$ cat src/rtl/traffic_timer.sv
// Two-road traffic light controller with per-second countdown digits and a night (flashing yellow) mode.
// All outputs are registered, one cycle behind the state/count they display.
module traffic_timer #(
  parameter int TICK_DIV = 50000000,
  parameter int T_GREEN  = 25,
  parameter int T_YELLOW = 3
) (
  input  logic       clk,
  input  logic       rst_n,
  input  logic       night,
  output logic [2:0] light1,
  output logic [2:0] light2,
  output logic [4:0] s_ch1,
  output logic [4:0] s_dv1,
  output logic [4:0] s_ch2,
  output logic [4:0] s_dv2
);
  localparam int              PW        = $clog2(TICK_DIV);
  localparam logic [PW-1:0]   PRESC_MAX = PW'(TICK_DIV - 1);
  localparam logic [6:0]      CNT_G     = 7'(T_GREEN);
  localparam logic [6:0]      CNT_Y     = 7'(T_YELLOW);
  localparam logic [4:0]      RST_CH1   = 5'(T_GREEN / 10);
  localparam logic [4:0]      RST_DV1   = 5'(T_GREEN % 10);
  localparam logic [4:0]      RST_CH2   = 5'((T_GREEN + T_YELLOW) / 10);
  localparam logic [4:0]      RST_DV2   = 5'((T_GREEN + T_YELLOW) % 10);

  typedef enum logic [2:0] {S_G1R2, S_Y1R2, S_R1G2, S_R1Y2, S_NIGHT} state_t;

  state_t        r_state, w_state_next;
  logic [6:0]    r_cnt, w_cnt_next;
  logic [PW-1:0] r_presc, w_presc_next;
  logic          r_sync1, r_sync2;
  logic          r_yel, w_yel_next;
  logic          w_tick;
  logic [2:0]    w_l1, w_l2;
  logic [6:0]    w_v1, w_v2;
  logic [2:0]    r_l1, r_l2;
  logic [4:0]    r_ch1, r_dv1, r_ch2, r_dv2;

  assign w_tick = (r_presc == PRESC_MAX);

  always_ff @(posedge clk or negedge rst_n) begin
    if (!rst_n) begin
      r_sync1 <= 1'b0;
      r_sync2 <= 1'b0;
    end else begin
      r_sync1 <= night;
      r_sync2 <= r_sync1;
    end
  end

  always_ff @(posedge clk or negedge rst_n) begin
    if (!rst_n) begin
      r_state <= S_G1R2;
      r_cnt   <= CNT_G;
      r_presc <= '0;
      r_yel   <= 1'b0;
    end else begin
      r_state <= w_state_next;
      r_cnt   <= w_cnt_next;
      r_presc <= w_presc_next;
      r_yel   <= w_yel_next;
    end
  end

  // Night requests win over any phase step due on the same tick.
  always_comb begin
    w_state_next = r_state;
    w_cnt_next   = r_cnt;
    w_yel_next   = r_yel;
    w_presc_next = w_tick ? '0 : r_presc + 1'b1;
    if (r_state != S_NIGHT && r_sync2) begin
      w_state_next = S_NIGHT;
      w_yel_next   = 1'b1;
      w_presc_next = '0;
    end else if (r_state == S_NIGHT) begin
      if (!r_sync2) begin
        w_state_next = S_G1R2;
        w_cnt_next   = CNT_G;
        w_presc_next = '0;
      end else if (w_tick) begin
        w_yel_next = ~r_yel;
      end
    end else if (w_tick) begin
      if (r_cnt > 7'd1) begin
        w_cnt_next = r_cnt - 7'd1;
      end else begin
        case (r_state)
          S_G1R2:  begin w_state_next = S_Y1R2; w_cnt_next = CNT_Y; end
          S_Y1R2:  begin w_state_next = S_R1G2; w_cnt_next = CNT_G; end
          S_R1G2:  begin w_state_next = S_R1Y2; w_cnt_next = CNT_Y; end
          default: begin w_state_next = S_G1R2; w_cnt_next = CNT_G; end
        endcase
      end
    end
  end

  // During green the red road shows the time until it turns green, i.e. green plus yellow remaining.
  always_comb begin
    w_l1 = 3'b001;
    w_l2 = 3'b100;
    w_v1 = r_cnt;
    w_v2 = r_cnt + CNT_Y;
    case (r_state)
      S_G1R2: begin end
      S_Y1R2: begin
        w_l1 = 3'b010;
        w_v2 = r_cnt;
      end
      S_R1G2: begin
        w_l1 = 3'b100;
        w_l2 = 3'b001;
        w_v1 = r_cnt + CNT_Y;
        w_v2 = r_cnt;
      end
      S_R1Y2: begin
        w_l1 = 3'b100;
        w_l2 = 3'b010;
        w_v2 = r_cnt;
      end
      default: begin
        w_l1 = r_yel ? 3'b010 : 3'b000;
        w_l2 = r_yel ? 3'b010 : 3'b000;
        w_v1 = 7'd0;
        w_v2 = 7'd0;
      end
    endcase
  end

  always_ff @(posedge clk or negedge rst_n) begin
    if (!rst_n) begin
      r_l1  <= 3'b001;
      r_l2  <= 3'b100;
      r_ch1 <= RST_CH1;
      r_dv1 <= RST_DV1;
      r_ch2 <= RST_CH2;
      r_dv2 <= RST_DV2;
    end else begin
      r_l1  <= w_l1;
      r_l2  <= w_l2;
      r_ch1 <= 5'(w_v1 / 7'd10);
      r_dv1 <= 5'(w_v1 % 7'd10);
      r_ch2 <= 5'(w_v2 / 7'd10);
      r_dv2 <= 5'(w_v2 % 7'd10);
    end
  end

  assign light1 = r_l1;
  assign light2 = r_l2;
  assign s_ch1  = r_ch1;
  assign s_dv1  = r_dv1;
  assign s_ch2  = r_ch2;
  assign s_dv2  = r_dv2;

endmodule

$ cat config.mk
export PLATFORM = ihp-sg13g2
export DESIGN_NAME = traffic_timer
export DESIGN_NICKNAME = d
export VERILOG_FILES = /design/src/rtl/traffic_timer.sv
export SDC_FILE = /design/constraint.sdc
export NUM_CORES = 1
export LEC_CHECK = 0
export BUFFER_PORTS_ARGS = -buffer_cell sg13g2_buf_2
export CAP_MARGIN = 25
export CORE_MARGIN = 20
export CORE_UTILIZATION = 25
export DETAILED_ROUTE_END_ITERATION = 12
export PLACE_DENSITY = 0.41
export SETUP_SLACK_MARGIN = 0.05
export SYNTH_ARGS = -nofsm -noshare
export SYNTH_HDL_FRONTEND = slang
export SYNTH_SLANG_ARGS = --single-unit
$ cat constraint.sdc
create_clock -name clk -period 4.4 [get_ports clk]
set_input_delay 0.44 -clock clk [delete_from_list [all_inputs] [get_ports clk]]
set_output_delay 0.44 -clock clk [all_outputs]
set_load 0.01 [all_outputs]
$ cat ihp-sg13g2_excerpts/config.mk
# From ihp-sg13g2/config.mk (excerpt)
# A value set with ?= is a default, which the design's own settings replace.
export DONT_USE_CELLS += \
sg13g2_lgcp_1 \
sg13g2_sighold \
sg13g2_slgcp_1 \
sg13g2_dfrbp_2
export MIN_ROUTING_LAYER    ?= Metal2
export MAX_ROUTING_LAYER    ?= Metal5
$ cat ihp-sg13g2_excerpts/tech.lef
# From ihp-sg13g2/lef/sg13g2_tech.lef (excerpt)
LAYER Metal2
  TYPE ROUTING ;
  DIRECTION VERTICAL ;
  PITCH 0.48 ;
  WIDTH 0.20 ;
END Metal2
LAYER Metal3
  TYPE ROUTING ;
  DIRECTION HORIZONTAL ;
  PITCH 0.42 ;
  WIDTH 0.20 ;
END Metal3
LAYER Metal4
  TYPE ROUTING ;
  DIRECTION VERTICAL ;
  PITCH 0.48 ;
  WIDTH 0.20 ;
END Metal4
LAYER Metal5
  TYPE ROUTING ;
  DIRECTION HORIZONTAL ;
  PITCH 0.42 ;
  WIDTH 0.20 ;
END Metal5
# From ihp-sg13g2/lef/sg13g2_stdcell.lef (excerpt)
SITE CoreSite
  CLASS CORE ;
  SIZE 0.48 BY 3.78 ;
END CoreSite
$ cat ihp-sg13g2_excerpts/setRC.tcl
# From ihp-sg13g2/setRC.tcl (excerpt)
# kohm/um and pF/um, for estimates until the routed wires are extracted.
set_layer_rc -layer Metal2 -resistance 2.53519E-03 -capacitance 1.69121E-04
set_layer_rc -layer Metal3 -resistance 1.54329E-03 -capacitance 1.82832E-04
set_layer_rc -layer Metal4 -resistance 6.31424E-04 -capacitance 1.66454E-04
set_layer_rc -layer Metal5 -resistance 6.84051E-04 -capacitance 8.57431E-05
set_wire_rc -signal -resistance 2.07259E-03 -capacitance 1.73072E-04
set_wire_rc -clock -resistance 2.48603E-03 -capacitance 1.44812E-04
$ cat ihp-sg13g2_excerpts/cells.lib
/* An excerpt, not the whole library; the values are those that the flow read. Cells: for some kinds
   of gate, the type with the most instances after synthesis of run 1. Some cells of the worst setup
   path after layout of run 1 are included. Delay tables are given for some arcs of that path, cut
   to the rows and columns near its slews and loads. Where several tables fit an arc's edges, the
   slowest sets its delay; tables that set no delay on this path are left out. Other cells,
   attributes and tables are omitted. */
/* ihp-sg13g2/lib/sg13g2_stdcell_typ_1p20V_25C.lib */
library (sg13g2_stdcell_typ_1p20V_25C) {
  delay_model : table_lookup;
  capacitive_load_unit (1,pf);
  leakage_power_unit : "1pW";
  time_unit : "1ns";
  voltage_unit : "1V";
  input_threshold_pct_fall : 50;
  input_threshold_pct_rise : 50;
  nom_temperature : 25;
  nom_voltage : 1.2;
  output_threshold_pct_fall : 50;
  output_threshold_pct_rise : 50;
  slew_lower_threshold_pct_fall : 20;
  slew_lower_threshold_pct_rise : 20;
  slew_upper_threshold_pct_fall : 80;
  slew_upper_threshold_pct_rise : 80;
  operating_conditions (sg13g2_stdcell_typ_1p20V_25C) {
    process : 1;
    temperature : 25;
    voltage : 1.2;
  }
  lu_table_template (TIMING_DELAY_7x7ds1) {
    variable_1 : input_net_transition;
    variable_2 : total_output_net_capacitance;
  }
  cell (sg13g2_a221oi_1) {
    area : 14.5152;
    pin (Y) {
      direction : "output";
      function : "!((A1*A2)+(B1*B2)+C1)";
      timing () {
        related_pin : "C1";
        timing_sense : negative_unate;
        timing_type : combinational;
        when : "(!A1 * !A2 * B1 * !B2)";
        cell_rise (TIMING_DELAY_7x7ds1) {
          index_1 ("0.0966, 0.174");
          index_2 ("0.001, 0.0234, 0.039");
          values ( \
            "0.0892334, 0.26018, 0.37449", \
            "0.109292, 0.292247, 0.406441" \
          );
        }
      }
    }
    pin (A1) {
      direction : "input";
      capacitance : 0.00296655;
      rise_capacitance : 0.00294125;
      fall_capacitance : 0.00299185;
    }
    pin (A2) {
      direction : "input";
      capacitance : 0.00300247;
      rise_capacitance : 0.00305076;
      fall_capacitance : 0.00295419;
    }
    pin (B1) {
      direction : "input";
      capacitance : 0.00292453;
      rise_capacitance : 0.00291621;
      fall_capacitance : 0.00293285;
    }
    pin (B2) {
      direction : "input";
      capacitance : 0.00302059;
      rise_capacitance : 0.00308525;
      fall_capacitance : 0.00295594;
    }
    pin (C1) {
      direction : "input";
      capacitance : 0.0028559;
      rise_capacitance : 0.00293337;
      fall_capacitance : 0.00277843;
    }
  }
  cell (sg13g2_buf_1) {
    area : 7.2576;
    pin (X) {
      direction : "output";
      function : "A";
      timing () {
        related_pin : "A";
        timing_sense : positive_unate;
        timing_type : combinational;
        cell_fall (TIMING_DELAY_7x7ds1) {
          index_1 ("0.0186, 0.0966");
          index_2 ("0.0234, 0.039, 0.0648");
          values ( \
            "0.107891, 0.142774, 0.200168", \
            "0.142136, 0.177085, 0.234525" \
          );
        }
      }
    }
    pin (A) {
      direction : "input";
      capacitance : 0.00226339;
      rise_capacitance : 0.00229273;
      fall_capacitance : 0.00223405;
    }
  }
  cell (sg13g2_dfrbpq_1) {
    area : 48.9888;
    cell_leakage_power : 510.516;
    pin (Q) {
      direction : "output";
      function : "IQ";
      timing () {
        related_pin : "CLK";
        timing_sense : non_unate;
        timing_type : rising_edge;
        cell_fall (TIMING_DELAY_7x7ds1) {
          index_1 ("0.0186, 0.0966");
          index_2 ("0.001, 0.0234");
          values ( \
            "0.154285, 0.209118", \
            "0.191894, 0.246853" \
          );
        }
      }
    }
    pin (CLK) {
      direction : "input";
      capacitance : 0.00276968;
      rise_capacitance : 0.00296935;
      fall_capacitance : 0.00253673;
    }
    pin (D) {
      direction : "input";
      capacitance : 0.00141962;
      rise_capacitance : 0.00140953;
      fall_capacitance : 0.00142972;
    }
    pin (RESET_B) {
      direction : "input";
      capacitance : 0.00508666;
      rise_capacitance : 0.00509659;
      fall_capacitance : 0.00507838;
    }
    ff (IQ,IQN) {
      clear : "RESET_B'";
      clocked_on : "CLK";
      next_state : "D";
    }
  }
  cell (sg13g2_nand2_1) {
    area : 7.2576;
    cell_leakage_power : 81.2456;
    pin (Y) {
      direction : "output";
      function : "!(A*B)";
      timing () {
        related_pin : "A";
        timing_sense : negative_unate;
        timing_type : combinational;
        cell_fall (TIMING_DELAY_7x7ds1) {
          index_1 ("0.3294, 0.6408");
          index_2 ("0.001, 0.0234");
          values ( \
            "0.083334, 0.257155", \
            "0.108238, 0.339725" \
          );
        }
      }
    }
    pin (A) {
      direction : "input";
      capacitance : 0.00288593;
      rise_capacitance : 0.00292764;
      fall_capacitance : 0.00284422;
    }
    pin (B) {
      direction : "input";
      capacitance : 0.00297812;
      rise_capacitance : 0.00309603;
      fall_capacitance : 0.0028602;
    }
  }
  cell (sg13g2_nand2b_2) {
    area : 14.5152;
    pin (Y) {
      direction : "output";
      function : "!(!A_N*B)";
      timing () {
        related_pin : "A_N";
        timing_sense : positive_unate;
        timing_type : combinational;
        cell_fall (TIMING_DELAY_7x7ds1) {
          index_1 ("0.0186, 0.0966");
          index_2 ("0.001, 0.0468");
          values ( \
            "0.0842136, 0.188233", \
            "0.122387, 0.226631" \
          );
        }
      }
    }
    pin (A_N) {
      direction : "input";
      capacitance : 0.00219968;
      rise_capacitance : 0.00223209;
      fall_capacitance : 0.00216728;
    }
    pin (B) {
      direction : "input";
      capacitance : 0.00561566;
      rise_capacitance : 0.00570838;
      fall_capacitance : 0.00552294;
    }
  }
  cell (sg13g2_nor2_1) {
    area : 7.2576;
    cell_leakage_power : 82.9235;
    pin (Y) {
      direction : "output";
      function : "!(A+B)";
    }
    pin (A) {
      direction : "input";
      capacitance : 0.00304068;
      rise_capacitance : 0.00301218;
      fall_capacitance : 0.00306918;
    }
    pin (B) {
      direction : "input";
      capacitance : 0.00291906;
      rise_capacitance : 0.00299277;
      fall_capacitance : 0.00284534;
    }
  }
  cell (sg13g2_nor4_1) {
    area : 10.8864;
    pin (Y) {
      direction : "output";
      function : "!(A+B+C+D)";
      timing () {
        related_pin : "C";
        timing_sense : negative_unate;
        timing_type : combinational;
        cell_rise (TIMING_DELAY_7x7ds1) {
          index_1 ("0.0966, 0.174, 0.3294");
          index_2 ("0.001, 0.0234");
          values ( \
            "0.121566, 0.390387", \
            "0.138547, 0.414868", \
            "0.163263, 0.464243" \
          );
        }
      }
    }
    pin (A) {
      direction : "input";
      capacitance : 0.00298675;
      rise_capacitance : 0.0029524;
      fall_capacitance : 0.00302109;
    }
    pin (B) {
      direction : "input";
      capacitance : 0.003003;
      rise_capacitance : 0.00299387;
      fall_capacitance : 0.00301212;
    }
    pin (C) {
      direction : "input";
      capacitance : 0.00297233;
      rise_capacitance : 0.00298617;
      fall_capacitance : 0.00295848;
    }
    pin (D) {
      direction : "input";
      capacitance : 0.00283259;
      rise_capacitance : 0.00292446;
      fall_capacitance : 0.00274073;
    }
  }
  cell (sg13g2_xnor2_1) {
    area : 14.5152;
    pin (Y) {
      direction : "output";
      function : "!(A^B)";
      timing () {
        related_pin : "B";
        timing_sense : non_unate;
        timing_type : combinational;
        cell_fall (TIMING_DELAY_7x7ds1) {
          index_1 ("0.0966, 0.174, 0.3294");
          index_2 ("0.001, 0.0234");
          values ( \
            "0.0675306, 0.173567", \
            "0.0833229, 0.204682", \
            "0.103702, 0.256029" \
          );
        }
      }
    }
    pin (A) {
      direction : "input";
      capacitance : 0.00562179;
      rise_capacitance : 0.00565498;
      fall_capacitance : 0.0055886;
    }
    pin (B) {
      direction : "input";
      capacitance : 0.00508831;
      rise_capacitance : 0.00510961;
      fall_capacitance : 0.00506701;
    }
  }
}
Word-level counts from Yosys, hierarchy flattened
Cells that the tools add are included.
{"block": "word_totals", "ff_bits": 65, "latch_bits": 0, "ram_bits": 0, "romBits": 0, "input_bits": 3, "output_inout_bits": 26, "wordCells": 70, "n_memories": 0}
{"block": "classes", "add_sub_neg": 3, "mul": 0, "div": 4, "order_cmp": 1, "eq_ne": 9, "shift": 0, "n_mux": 24, "bitwise_logic": 2, "n_reduce_logical": 15}
{"operator": "$mux 26", "n": 4}
{"operator": "$mux 7", "n": 4}
{"operator": "$pmux 7 s2", "n": 2}
{"operator": "$add 26x1->26 const B", "n": 1}
{"operator": "$eq 26x26->1 const B", "n": 1}
{"operator": "$pmux 3 s3", "n": 2}
{"operator": "$mux 3", "n": 5}
{"operator": "$div 7x4->7 const B", "n": 2}
{"operator": "$mod 7x4->7 const B", "n": 2}
{"operator": "$ne 3x3->1 const B", "n": 3}
{"operator": "$reduce_and 3->1", "n": 3}
{"operator": "$reduce_bool 2->1", "n": 4}
{"operator": "$add 7x2->7 const B", "n": 1}
{"operator": "$gt 7x1->1 const B", "n": 1}
{"operator": "$sub 7x1->7 const B", "n": 1}
{"operator": "$eq 3x2->1 const B", "n": 2}
{"operator": "$pmux 2 s3", "n": 1}
{"operator": "$reduce_or 2->1", "n": 3}
{"operator": "$reduce_or 3->1", "n": 2}
{"operator": "$mux 5", "n": 1}
{"operator": "$mux 1", "n": 4}
{"operator": "$eq 3x1->1 const B", "n": 1}
{"operator": "$eq 3x3->1 const B", "n": 1}
{"operator": "$logic_not 3->1", "n": 1}
{"operator": "other kinds (5)", "n": 6}

Longest topological paths before layout
Gate-level depths: netlist of run 1.
{"block": "depth", "depth_word": 6, "ltp_mapped": 11}

Worst setup path after synthesis of run 1
No wires, ideal clock.
{"block": "synth_timing", "path_kind": "flip-flop to flip-flop", "startpoint": "register r_presc[0]", "endpoint": "register r_presc[23]", "arrival_time_ps": 1448, "required_ps": 4280, "path_slack_ps": 2832, "stages_incl_launch_ff": 11, "n_path_buf": 3, "period_less_slack_ps": 1568, "path_cell_list": "dfrbpq_1 -> and4_1 -> buf_8 -> nand4_1 -> buf_4 -> nor4_2 -> and4_1 -> buf_8 -> nand4_1 -> xor2_1 -> nor2_2"}
{"block": "synth_via", "elab_chain_cells": 5}
{"element": "start, declared", "line_no": "31", "text": "logic [PW-1:0] r_presc, w_presc_next;"}
{"element": "start signal, assigned", "line_no": "61", "text": "r_presc <= w_presc_next;"}
{"element": "$add 26x1->26 or $eq 26x26->1 (tied branches)", "line_no": "71, 40"}
{"element": "$mux 26 *", "line_no": "71", "text": "w_presc_next = w_tick ? '0 : r_presc + 1'b1;"}
{"element": "$mux 26", "line_no": "77", "text": "if (!r_sync2) begin"}
{"element": "$mux 26 *", "line_no": "76", "text": "end else if (r_state == S_NIGHT) begin"}
{"element": "$mux 26 *", "line_no": "72", "text": "if (r_state != S_NIGHT && r_sync2) begin"}
{"element": "net w_presc_next[23]", "line_no": "31"}
Mark *: on every way through the listed nets, which the timed path passes. The rest lies on a longest branch.
A chain may end at the register's enable or synchronous reset.

Worst setup path after layout of run 1
{"block": "layout_timing", "startpoint": "register r_state[0]", "endpoint": "register r_dv1[3], in the netlist s_dv1[3]"}
{"block": "layout_via", "elab_chain_cells": 4}
{"element": "start, declared", "line_no": "29", "text": "state_t r_state, w_state_next;"}
{"element": "start signal, assigned", "line_no": "59", "text": "r_state <= w_state_next;"}
{"element": "$eq 3x2->1, or another cell as far along", "line_no": "104", "text": "case (r_state)"}
{"element": "$reduce_or 3->1 (no source line)"}
{"element": "$pmux 7 s2 *", "line_no": "104"}
{"element": "$mod 7x4->7 *", "line_no": "142", "text": "r_dv1 <= 5'(w_v1 % 7'd10);"}
{"element": "end signal, assigned", "line_no": "142"}
{"element": "end, declared", "line_no": "38", "text": "logic [4:0] r_ch1, r_dv1, r_ch2, r_dv2;"}
Every way passes the cells marked *; elsewhere a longest branch is shown, timed or not.

Use of the excerpt's cells after synthesis of run 1
{"cell": "nor2_1", "n": 75, "total_area_um2": 544.3}
{"cell": "dfrbpq_1", "n": 61, "total_area_um2": 2988.3}
{"cell": "nand2_1", "n": 45, "total_area_um2": 326.6}
{"cell": "buf_1", "n": 22, "total_area_um2": 159.7}
{"cell": "a221oi_1", "n": 15, "total_area_um2": 217.7}
{"cell": "xnor2_1", "n": 15, "total_area_um2": 217.7}
{"cell": "nor4_1", "n": 15, "total_area_um2": 163.3}
{"cell": "nand2b_2", "n": 1, "total_area_um2": 14.5}
{"cell": "other types (32)", "n": 270, "total_area_um2": 2980.5}
{"cell": "total", "n": 519, "total_area_um2": 7612.7}

Worst setup path after layout of run 1, arc by arc
Extracted parasitics: loads include the wires, and delays are computed at the effective capacitance, not at the whole load.
{"block": "layout_path_start", "path_kind": "flip-flop to flip-flop", "launch_clk_at_ns": 0.2920}
{"cell": "dfrbpq_1", "arc": "CLK -> Q", "edge_in_out": "rise -> fall", "wire_delay_in_ns": 0.0000, "input_slew_ns": 0.0261, "fanout": 5, "output_load_pF": 0.0213, "arc_delay_ns": 0.2076}
{"cell": "buf_1", "arc": "A -> X", "edge_in_out": "fall -> fall", "wire_delay_in_ns": 0.0002, "input_slew_ns": 0.0731, "fanout": 7, "output_load_pF": 0.0266, "arc_delay_ns": 0.1388}
{"cell": "nand2b_2", "arc": "A_N -> Y", "edge_in_out": "fall -> fall", "wire_delay_in_ns": 0.0004, "input_slew_ns": 0.0888, "fanout": 4, "output_load_pF": 0.0197, "arc_delay_ns": 0.1610}
{"cell": "buf_1", "arc": "A -> X", "edge_in_out": "fall -> fall", "wire_delay_in_ns": 0.0002, "input_slew_ns": 0.0834, "fanout": 8, "output_load_pF": 0.0382, "arc_delay_ns": 0.1692}
{"cell": "nor4_1", "arc": "C -> Y", "edge_in_out": "fall -> rise", "wire_delay_in_ns": 0.0001, "input_slew_ns": 0.1235, "fanout": 1, "output_load_pF": 0.0064, "arc_delay_ns": 0.1924}
{"cell": "xnor2_1", "arc": "B -> Y", "edge_in_out": "rise -> fall", "wire_delay_in_ns": 0.0000, "input_slew_ns": 0.1868, "fanout": 2, "output_load_pF": 0.0118, "arc_delay_ns": 0.1444}
{"cell": "nor2_1", "arc": "B -> Y", "edge_in_out": "fall -> rise", "wire_delay_in_ns": 0.0002, "input_slew_ns": 0.0948, "fanout": 7, "output_load_pF": 0.0462, "arc_delay_ns": 0.3331}
{"cell": "nand2_1", "arc": "A -> Y", "edge_in_out": "rise -> fall", "wire_delay_in_ns": 0.0018, "input_slew_ns": 0.3890, "fanout": 2, "output_load_pF": 0.0144, "arc_delay_ns": 0.1985}
{"cell": "a221oi_1", "arc": "C1 -> Y", "edge_in_out": "fall -> rise", "wire_delay_in_ns": 0.0001, "input_slew_ns": 0.1586, "fanout": 1, "output_load_pF": 0.0085, "arc_delay_ns": 0.1654}
{"cell": "nor4_2", "arc": "B -> Y", "edge_in_out": "rise -> fall", "wire_delay_in_ns": 0.0001, "input_slew_ns": 0.1722, "fanout": 1, "output_load_pF": 0.0022, "arc_delay_ns": 0.0811}
{"block": "layout_path_end", "arrival_time_ns": 2.0868, "required_ns": 4.5722, "path_slack_ns": 2.4854}

==> results.tsv, run 1 <==
metric	value	unit
status	finished with violations	
violations	max-fanout violations	
leakage	1350	nW
ys.flop_type	dfrbpq_1	
clock.fmax	522	MHz
layout_common_cells	nor2_1 (75), dfrbpq_1 (61), nand2_1 (45), buf_1 (41), o21ai_1 (34)	
gp_congestion	0.482	
worst_slew_pin_slew	0.391	ns
path_buf_inv	2	
areaGrowthSynthToFinish	10.7	%
yosysSeqAreaShare	39.3	%
setup_slack	2.49	ns
drv_fanout	1	
yosysUniqueCellTypes	40	
syn_area	0.00761	sq mm
worst_setup_path_start_kind	register	
drive_gt1_share	11.1	%
num_vias	3661	
antennaDiodeCount	0	
numCtsBuffers	17	
max_stage_delay	0.33	ns
fin_hold_ws	0.195	ns
drcViolationCount	0	
vias_per_cell	6.55	
arrival	2.09	ns
fin_skew	0.00992	ns
ctsResizeCount	0	
layout_commonest_cell	nor2_1	
start_util	25.7	%
finalSetupTns	0	ns
tap_cells	0	
cp.depth	9	
clockPowerShare	47.6	%
setup_viol	0	
insertion_delay	0.30	ns
seq_power_share	48.5	%
synthCells	519	
drv_slew	0	
path_cells	buf_1 > nand2b_2 > buf_1 > nor4_1 > xnor2_1 > nor2_1 > nand2_1 > a221oi_1 > nor4_2	
period_needed	1.91	ns
grt_pass1_wl	24.5	mm
die_h	215	microns
ios	29	
peakVddDrop	0.00347	V
core	0.0296	sq mm
worstPathRequired	4.57	ns
dp_hpwl	11.8	mm
cts_setup_buffers	0	
hold_class	reg -> reg	
postCtsHoldBufs	0	
die_w	215	microns
slew_headroom	84.4	%
cts_tree	built	
clk_pin_slew	0.03	ns
dieArea	0.0460	sq mm
drtIter0Drc	190	
holdPathStages	0	
cts_num_sinks	61	
slowest_stage	nor2_1	
drtAntennaViolNets	0	
layout.nets	561	
port_buffers	24	
grt_usage	4.66	%
critPathKind	reg -> reg	
ys_warn_count	1	
ys_seq_elements	61	
cpMostUsedCell	buf_1	
post_drt_wl_per_cell	27.6	microns
critPathCaptureType	register	
hold_violations	0	
cp_top_family	simple AND/OR/NAND/NOR gates	
wl	15.4	mm
pre_cts_ws	2.51	ns
p_sw	0.251	mW
p_per_area	188	mW/mm^2
path_max_fanout	8	
grt_setup_unrepaired	false	
switching_share	15.9	%
antenna_found_initial	0	
period_share	43.5	%
core.rowCount	45	
p_int	1.33	mW
drt-pass1-iter-count	4	
syn_area_per_cell	14.7	sq um
drv_cap	0	
root_buffer	buf_8	
grt_overflow	0	
grt_max_degree	17	
grt_pass1_vias	3752	
htree_levels	4	
comb_power_share	3.9	%
rr_worst_depth	9	
cts_buffer_depth	2	
## stage by stage
step	util [%]	cell area [sq um]	power (mW)	std cells
finish	28.4	8420	1.58	559
global route	28.4	8420	1.63	559
CTS	28.4	8420	1.60	559
detailed placement	25.8	7660	0.835	539
global placement	25.8	7660	0.835	539
floorplan	-	7640	0.809	522
## Yosys cell counts, types with 5 or more instances
library cell,number,area share (%)
xor2_1,17,3.2
nand2b_1,11,1.3
nor2b_1,7,0.83
inv_1,19,1.4
buf_4,7,1.3
or4_1,5,0.95
nand3_1,18,2.1
a221oi_1,15,2.9
nor2_1,75,7.2
o21ai_1,34,4.1
xnor2_1,15,2.9
nor2_2,6,0.86
buf_1,22,2.1
a21o_1,5,0.83
mux2_1,17,4.1
and2_1,7,0.83
a22oi_1,15,2.1
buf_2,15,1.8
a21oi_1,19,2.3
nor4_1,15,2.1
nand2_1,45,4.3
or2_1,9,1.1
dfrbpq_1,61,39
nor3_1,14,1.7
nand3b_1,5,0.83
nand4_1,10,1.4
## area by class of cell
class / count / area, sq um
clock inverters: 3 / 16.3
fillers: 2061 / 21200
tie cells: 4 / 29.0
repair buffers: 65 / 515
multi-input cells: 388 / 4000
inverters: 21 / 122
flip-flops and latches: 61 / 2990
clock buffers: 17 / 749
## power by group through the flow
stage                     Clock, mW  Combinational, mW  Sequential [mW]
after floorplan                   0             0.0385            0.771
after detailed placement          0             0.0636            0.772
after global routing          0.791             0.0701            0.766
after CTS                     0.766             0.0639            0.766
after global placement            0             0.0638            0.771
final                         0.752             0.0620            0.765
## metal layers
layer	GRT usage [%]	up-vias	wire (microns)
Metal2	11.8	1723	8750
Metal3	7.29	31	6520
Metal5	0	-	0
Metal4	0.0485	0	151
Metal1	-	1907	-
## worst paths after layout
check                                  startpoint               endpoint  slack, ns
max                        r_state[0]$_DFFE_PN0P_     s_dv1[3]$_DFF_PN0_       2.49
min                             r_sync1$_DFF_PN0_      r_sync2$_DFF_PN0_       0.19
max reg2reg                r_state[0]$_DFFE_PN0P_     s_dv1[3]$_DFF_PN0_       2.49
min reg2reg                     r_sync1$_DFF_PN0_      r_sync2$_DFF_PN0_       0.19
max in group asynchronous                   rst_n  r_presc[20]$_DFF_PN0_       3.08
min in group asynchronous                   rst_n     s_ch1[0]$_DFF_PN0_       0.34
## state kept, by name, summed over array words and instances (netlist names)
| signal | count |
|---|---|
| light1 | 3 |
| light2 | 3 |
| r_cnt | 7 |
| r_presc | 26 |
| r_state | 3 |
| r_sync1 | 1 |
| r_sync2 | 1 |
| r_yel | 1 |
| s_ch1 | 4 |
| s_ch2 | 4 |
| s_dv1 | 4 |
| s_dv2 | 4 |
## kinds of logic after synthesis
family	after synthesis	synth area share, %
compound gates	89	12.3
xor+xnor	32	6.10
buf+inv	69	8.06
flops	61	39.3
mux	17	4.05
other cells	1	0.0953
simple gates	250	30.1
No activity file was read; power rests on OpenSTA's default activity.
==> run 2, diff against run 1 <==
PLACE_DENSITY = 0.43   (was 0.41)
clock period = 1.7 ns   (was 4.4 ns; I/O delays follow)
==> results.tsv, run 2 (synthesis gave the netlist of run 1 again) <==
metric	value	unit	change
cts_num_sinks	61		unchanged
tap_cells	0		unchanged
peakVddDrop	0.0125	V	+260%
antenna_found_initial	0		unchanged
root_buffer	buf_8		
dieArea	0.0460	sq mm	unchanged
worst_setup_path_start_kind	register		
rr_worst_depth	11		+2
power.total	4.11	mW	+160%
finalSetupTns	0	ns	unchanged
critPathCaptureType	register		
start_util	25.7	%	unchanged
die_h	215	microns	unchanged
multi_input_area	0.00404	sq mm	+0.82%
cp.depth	11		+2
dp_hpwl	12.4	mm	+5.2%
wl	16.1	mm	+4.2%
vias_per_cell	6.33		-3.3%
antennaDiodeCount	0		unchanged
port_buffers	24		unchanged
worstPathRequired	1.89	ns	-2.68 ns
drtIter0Drc	198		+4.2%
area.sequential	0.00299	sq mm	+0.12%
drv_slew	0		unchanged
grt_pass1_vias	4016		+7.0%
cp_top_family	simple AND/OR/NAND/NOR gates		
gp_congestion	0.501		+3.8%
leakage	1330	nW	-2.0%
setup_viol	0		unchanged
grt_overflow	0		unchanged
core	0.0296	sq mm	unchanged
status	finished with violations		
design_area	0.00902	sq mm	+7.1%
grt_setup_unrepaired	true		
max_stage_delay	0.22	ns	-0.11 ns
violations	max-fanout violations		
num_vias	3978		+8.7%
regMostFlops	r_presc		
dpl_cell_area	0.00803	sq mm	+4.8%
dp.cells	584		+8.3%
rrSetupSlack	0.06	ns	-2.42 ns
slew_headroom	88.8	%	+4.4 points
grt_pass1_wl	25.5	mm	+4.1%
path_cells	nor2b_2 > buf_2 > buf_1 > nor4_1 > a221oi_1 > buf_2 > nor3_2 > buf_1 > nor2_1 > mux2_1 > a21o_1		
layout_commonest_cell	buf_1		
period_share	96.4	%	+53 points
reg_top3	r_presc x26, r_cnt x7		
period_needed	1.64	ns	-0.275 ns
cts_buffer_depth	2		unchanged
drv_fanout	1		unchanged
worst_slew_pin_slew	0.280	ns	-0.111 ns
core.rowCount	45		unchanged
areaGrowthSynthToFinish	18.5	%	
fin_skew	0.0231	ns	+0.0132 ns
grt_max_degree	17		unchanged
p_per_area	456	mW/mm^2	+140%
layout.nets	630		+12%
cts_tree	built		
r2r-start	r_cnt[0]$_DFFE_PN1P_		
ios	29		unchanged
path_max_fanout	7		-1
grt_usage	4.86	%	+0.20 points
setup_slack	0.0605	ns	-2.42 ns
drtAntennaViolNets	0		unchanged
largest_register_ffs	26		unchanged
htree_levels	4		unchanged
final_cell_count_no_fill	628		+12%
critPathKind	reg -> reg		
drcViolationCount	0		unchanged
arrival	1.83	ns	-0.26 ns
clock.fmax	610	MHz	+17%
hold_violations	0		unchanged
layout_common_cells	buf_1 (91), nor2_1 (74), dfrbpq_1 (59), nand2_1 (44), buf_2 (38)		
drv_cap	0		unchanged
r2r-end	s_dv1[1]$_DFF_PN0_		
die_w	215	microns	unchanged
numCtsBuffers	17		unchanged
slowest_stage	dfrbpq_1		
drive_gt1_share	14.3	%	+3.2 points
drt-pass1-iter-count	4		unchanged
clk_pin_slew	0.03	ns	about the same
post_drt_wl_per_cell	25.6	microns	-7.2%
insertion_delay	0.31	ns	about the same
path_buf_inv	4		+2
hold_class	in -> async		
pre_cts_ws	0.0260	ns	-2.49 ns
fillers	2012		-2.4%
## run 2: power breakdown
group          total [mW]  internal, mW  switching [mW]
clock network        1.96          1.41           0.544
registers            1.98          1.97          0.0128
logic               0.175        0.0657           0.109
total                4.11          3.45           0.666
## run 2: area by class of cell
cell class / instances / area share, %
Clock buffer: 17 / 8.30
Clock inverter: 3 / 0.181
Inverter: 21 / 1.35
Multi-Input combinational cell: 388 / 44.7
Sequential cell: 61 / 33.2
Tie cell: 4 / 0.322
Timing Repair Buffer: 134 / 12.0
## run 2: worst reg2reg max path, delay by kind of cell, from the launching register on
kind / cells / stage delay, ns
AO/OA/AOI/OAI: 2 / 0.19
AND/OR/NAND/NOR: 4 / 0.53
flip-flops: 1 / 0.22
buffers and inverters: 4 / 0.49
multiplexers: 1 / 0.12
## run 2: layer usage
layer	wire [microns]	global-route usage [%]	part of all wire [%]	vias up
Metal5	0	0	0	-
Metal4	362	0	2.3	0
Metal3	7020	7.86	44	86
Metal2	8690	12.0	54	1837
Metal1	-	-	-	2055
## run 2: worst max-delay path by stage
stage	from	end	slack (ns)
global route	r_state[1]$_DFFE_PN0P_	s_ch1[0]$_DFF_PN0_	0.03
CTS	r_cnt[0]$_DFFE_PN1P_	s_dv1[3]$_DFF_PN0_	0.05
finish	r_cnt[0]$_DFFE_PN1P_	s_dv1[1]$_DFF_PN0_	0.06
floorplan	r_presc[0]$_DFF_PN0_	r_presc[23]$_DFF_PN0_	0.13
global placement	r_cnt[0]$_DFFE_PN1P_	s_dv1[3]$_DFF_PN0_	0.05
detailed placement	r_state[0]$_DFFE_PN0P_	s_dv1[3]$_DFF_PN0_	0.03
## run 2: stage by stage
step | utilization (%) | hold slack [ns]
6_report | 30.5 | 0.100
5_1_grt | 30.5 | 0.0569
4_1_cts | 29.8 | 0.0981
3_5_place_dp | 27.1 | 0.187
3_3_place_gp | 27.1 | 0.191
2_1_floorplan | - | 0.184
## run 2: timing repair
item | CTS | global route
hold buffers | 1 | 0
resized for setup | 1 | 12
hold endpoints to repair | 1 | 0
gates cloned | 0 | 0
setup buffers | 1 | 22
endpoints found under the setup margin | 1 | 29
pin swaps | 1 | 16
==> run 3, diff against run 2 <==
PLACE_DENSITY = 0.41   (was 0.43)
clock period = 1.53 ns   (was 1.7 ns; I/O delays follow)
==> results.tsv, run 3 (synthesis gave the netlist of run 1 again) <==
metric	value	unit	change
grt_pass1_wl	26.9	mm	+5.6%
core	0.0296	sq mm	unchanged
drtIter0Drc	166		-16%
drt-pass1-iter-count	4		unchanged
layout_common_cells	buf_1 (120), buf_2 (64), nor2_1 (61), dfrbpq_1 (54), nand2_1 (41)		
core.rowCount	45		unchanged
port_buffers	24		unchanged
path_cells	buf_8 > or3_1 > nor3_2 > buf_2 > a21oi_2 > a221oi_1 > a221oi_1 > or3_1 > mux2_1		
cp_top_family	simple AND/OR/NAND/NOR gates		
layout.nets	702		+11%
antenna_found_initial	0		unchanged
layout_commonest_cell	buf_1		
violations	max-fanout violations		
start_util	25.7	%	unchanged
worst_slew_pin_slew	0.242	ns	-0.0384 ns
slew_headroom	90.4	%	+1.5 points
dp_hpwl	12.8	mm	+2.7%
die_h	215	microns	unchanged
cts_tree	built		
clk_pin_slew	0.03	ns	about the same
drtAntennaViolNets	0		unchanged
drive_gt1_share	25.0	%	+11 points
drcViolationCount	0		unchanged
largest_register_ffs	26		unchanged
worstPathRequired	1.70	ns	-0.19 ns
wl	17.4	mm	+8.1%
setup_viol	0		unchanged
grt_pass1_vias	4236		+5.5%
fillers	2001		-0.55%
hold_class	in -> async		
dieArea	0.0460	sq mm	unchanged
root_buffer	buf_8		
hold_violations	0		unchanged
drv_fanout	1		unchanged
dpl_cell_area	0.00836	sq mm	+4.1%
design_area	0.0100	sq mm	+11%
areaGrowthSynthToFinish	31.6	%	
worst_setup_path_start_kind	register		
htree_levels	4		unchanged
numCtsBuffers	17		unchanged
num_vias	4150		+4.3%
critPathCaptureType	register		
regMostFlops	r_presc		
cts_num_sinks	61		unchanged
p_per_area	459	mW/mm^2	+0.83%
drv_cap	0		unchanged
slowest_stage	a221oi_1		
post_drt_wl_per_cell	24.8	microns	-3.0%
rrSetupSlack	0.003	ns	-0.06 ns
clock.fmax	655	MHz	+7.3%
gp_congestion	0.483		-3.6%
reg_top3	r_presc x26, r_cnt x7		
fin_hold_ws	0.105	ns	+0.00458 ns
critPathKind	reg -> reg		
tap_cells	0		unchanged
period_needed	1.53	ns	-0.112 ns
grt_overflow	0		unchanged
path_max_fanout	4		-3
leakage	1270	nW	-3.8%
arrival	1.70	ns	-0.13 ns
grt_setup_unrepaired	true		
fin_skew	0.00325	ns	-0.0198 ns
grt_usage	5.11	%	+0.25 points
vias_per_cell	5.93		-6.4%
ios	29		unchanged
max_stage_delay	0.21	ns	about the same
cts_buffer_depth	2		unchanged
power.total	4.60	mW	+12%
period_share	99.8	%	+3.4 points
drv_slew	0		unchanged
path_buf_inv	2		-2
die_w	215	microns	unchanged
antennaDiodeCount	0		unchanged
grt_max_degree	17		unchanged
insertion_delay	0.29	ns	-0.02 ns
status	finished with violations		
finalSetupTns	0	ns	unchanged
peakVddDrop	0.0163	V	+30%
## run 3: cell types whose count changed in the layout (fill, tap and decap cells not counted), moves of 13 or more
cell and delta:
buf_8 +13, buf_1 +29, buf_2 +26, nor2_1 -13, nor2_2 +13
## run 3: metrics by stage
stage                     util [%]  cells  worst slack, ns
after floorplan                  -    522           0.0502
after global placement        28.2    619          -0.0216
after detailed placement      28.2    619         -0.00217
after CTS                     31.7    659           0.0175
after global routing          33.8    700          -0.0686
final                         33.8    700          0.00271
## run 3: repair_timing
item,in CTS,in global routing
endpoints found under the hold margin,1,0
gates cloned,0,0
pin swaps,20,63
hold buffers,1,0
setup buffers,19,42
setup endpoints to repair,14,33
gates resized for setup,22,68
## run 3: routing by layer
metal / wire [microns] / vias to the layer above / global-route usage, % / share of wire, %
Metal1: - / 2206 / - / -
Metal4: 414 / 0 / 0 / 2.4
Metal2: 9560 / 1873 / 12.7 / 55
Metal5: 0 / - / 0 / 0
Metal3: 7400 / 71 / 8.20 / 43
## run 3: worst paths after layout
path	start	to	depth (start not counted)
setup / recovery	r_state[0]$_DFFE_PN0P_	s_dv2[1]$_DFF_PN0_	9
min in group clk	r_sync1$_DFF_PN0_	r_sync2$_DFF_PN0_	0
setup reg to reg	r_state[0]$_DFFE_PN0P_	s_dv2[1]$_DFF_PN0_	9
hold / removal	rst_n	r_presc[4]$_DFF_PN0_	1
hold reg to reg	r_sync1$_DFF_PN0_	r_sync2$_DFF_PN0_	0
max in group asynchronous	rst_n	s_dv2[1]$_DFF_PN0_	3
## run 3: where the power goes
group	internal, mW	switching [mW]
Sequential	2.19	0.0111
Combinational	0.0950	0.133
Clock	1.57	0.608
## run 3: cell type report
cell class	count	area [sq um]	area share, %
Sequential cell	61	3000	30.0
Timing Repair Buffer	206	1890	18.9
Multi-Input combinational cell	388	4210	42.0
Tie cell	4	29.0	0.290
Clock buffer	17	749	7.48
Clock inverter	3	16.3	0.163
Inverter	21	123	1.23
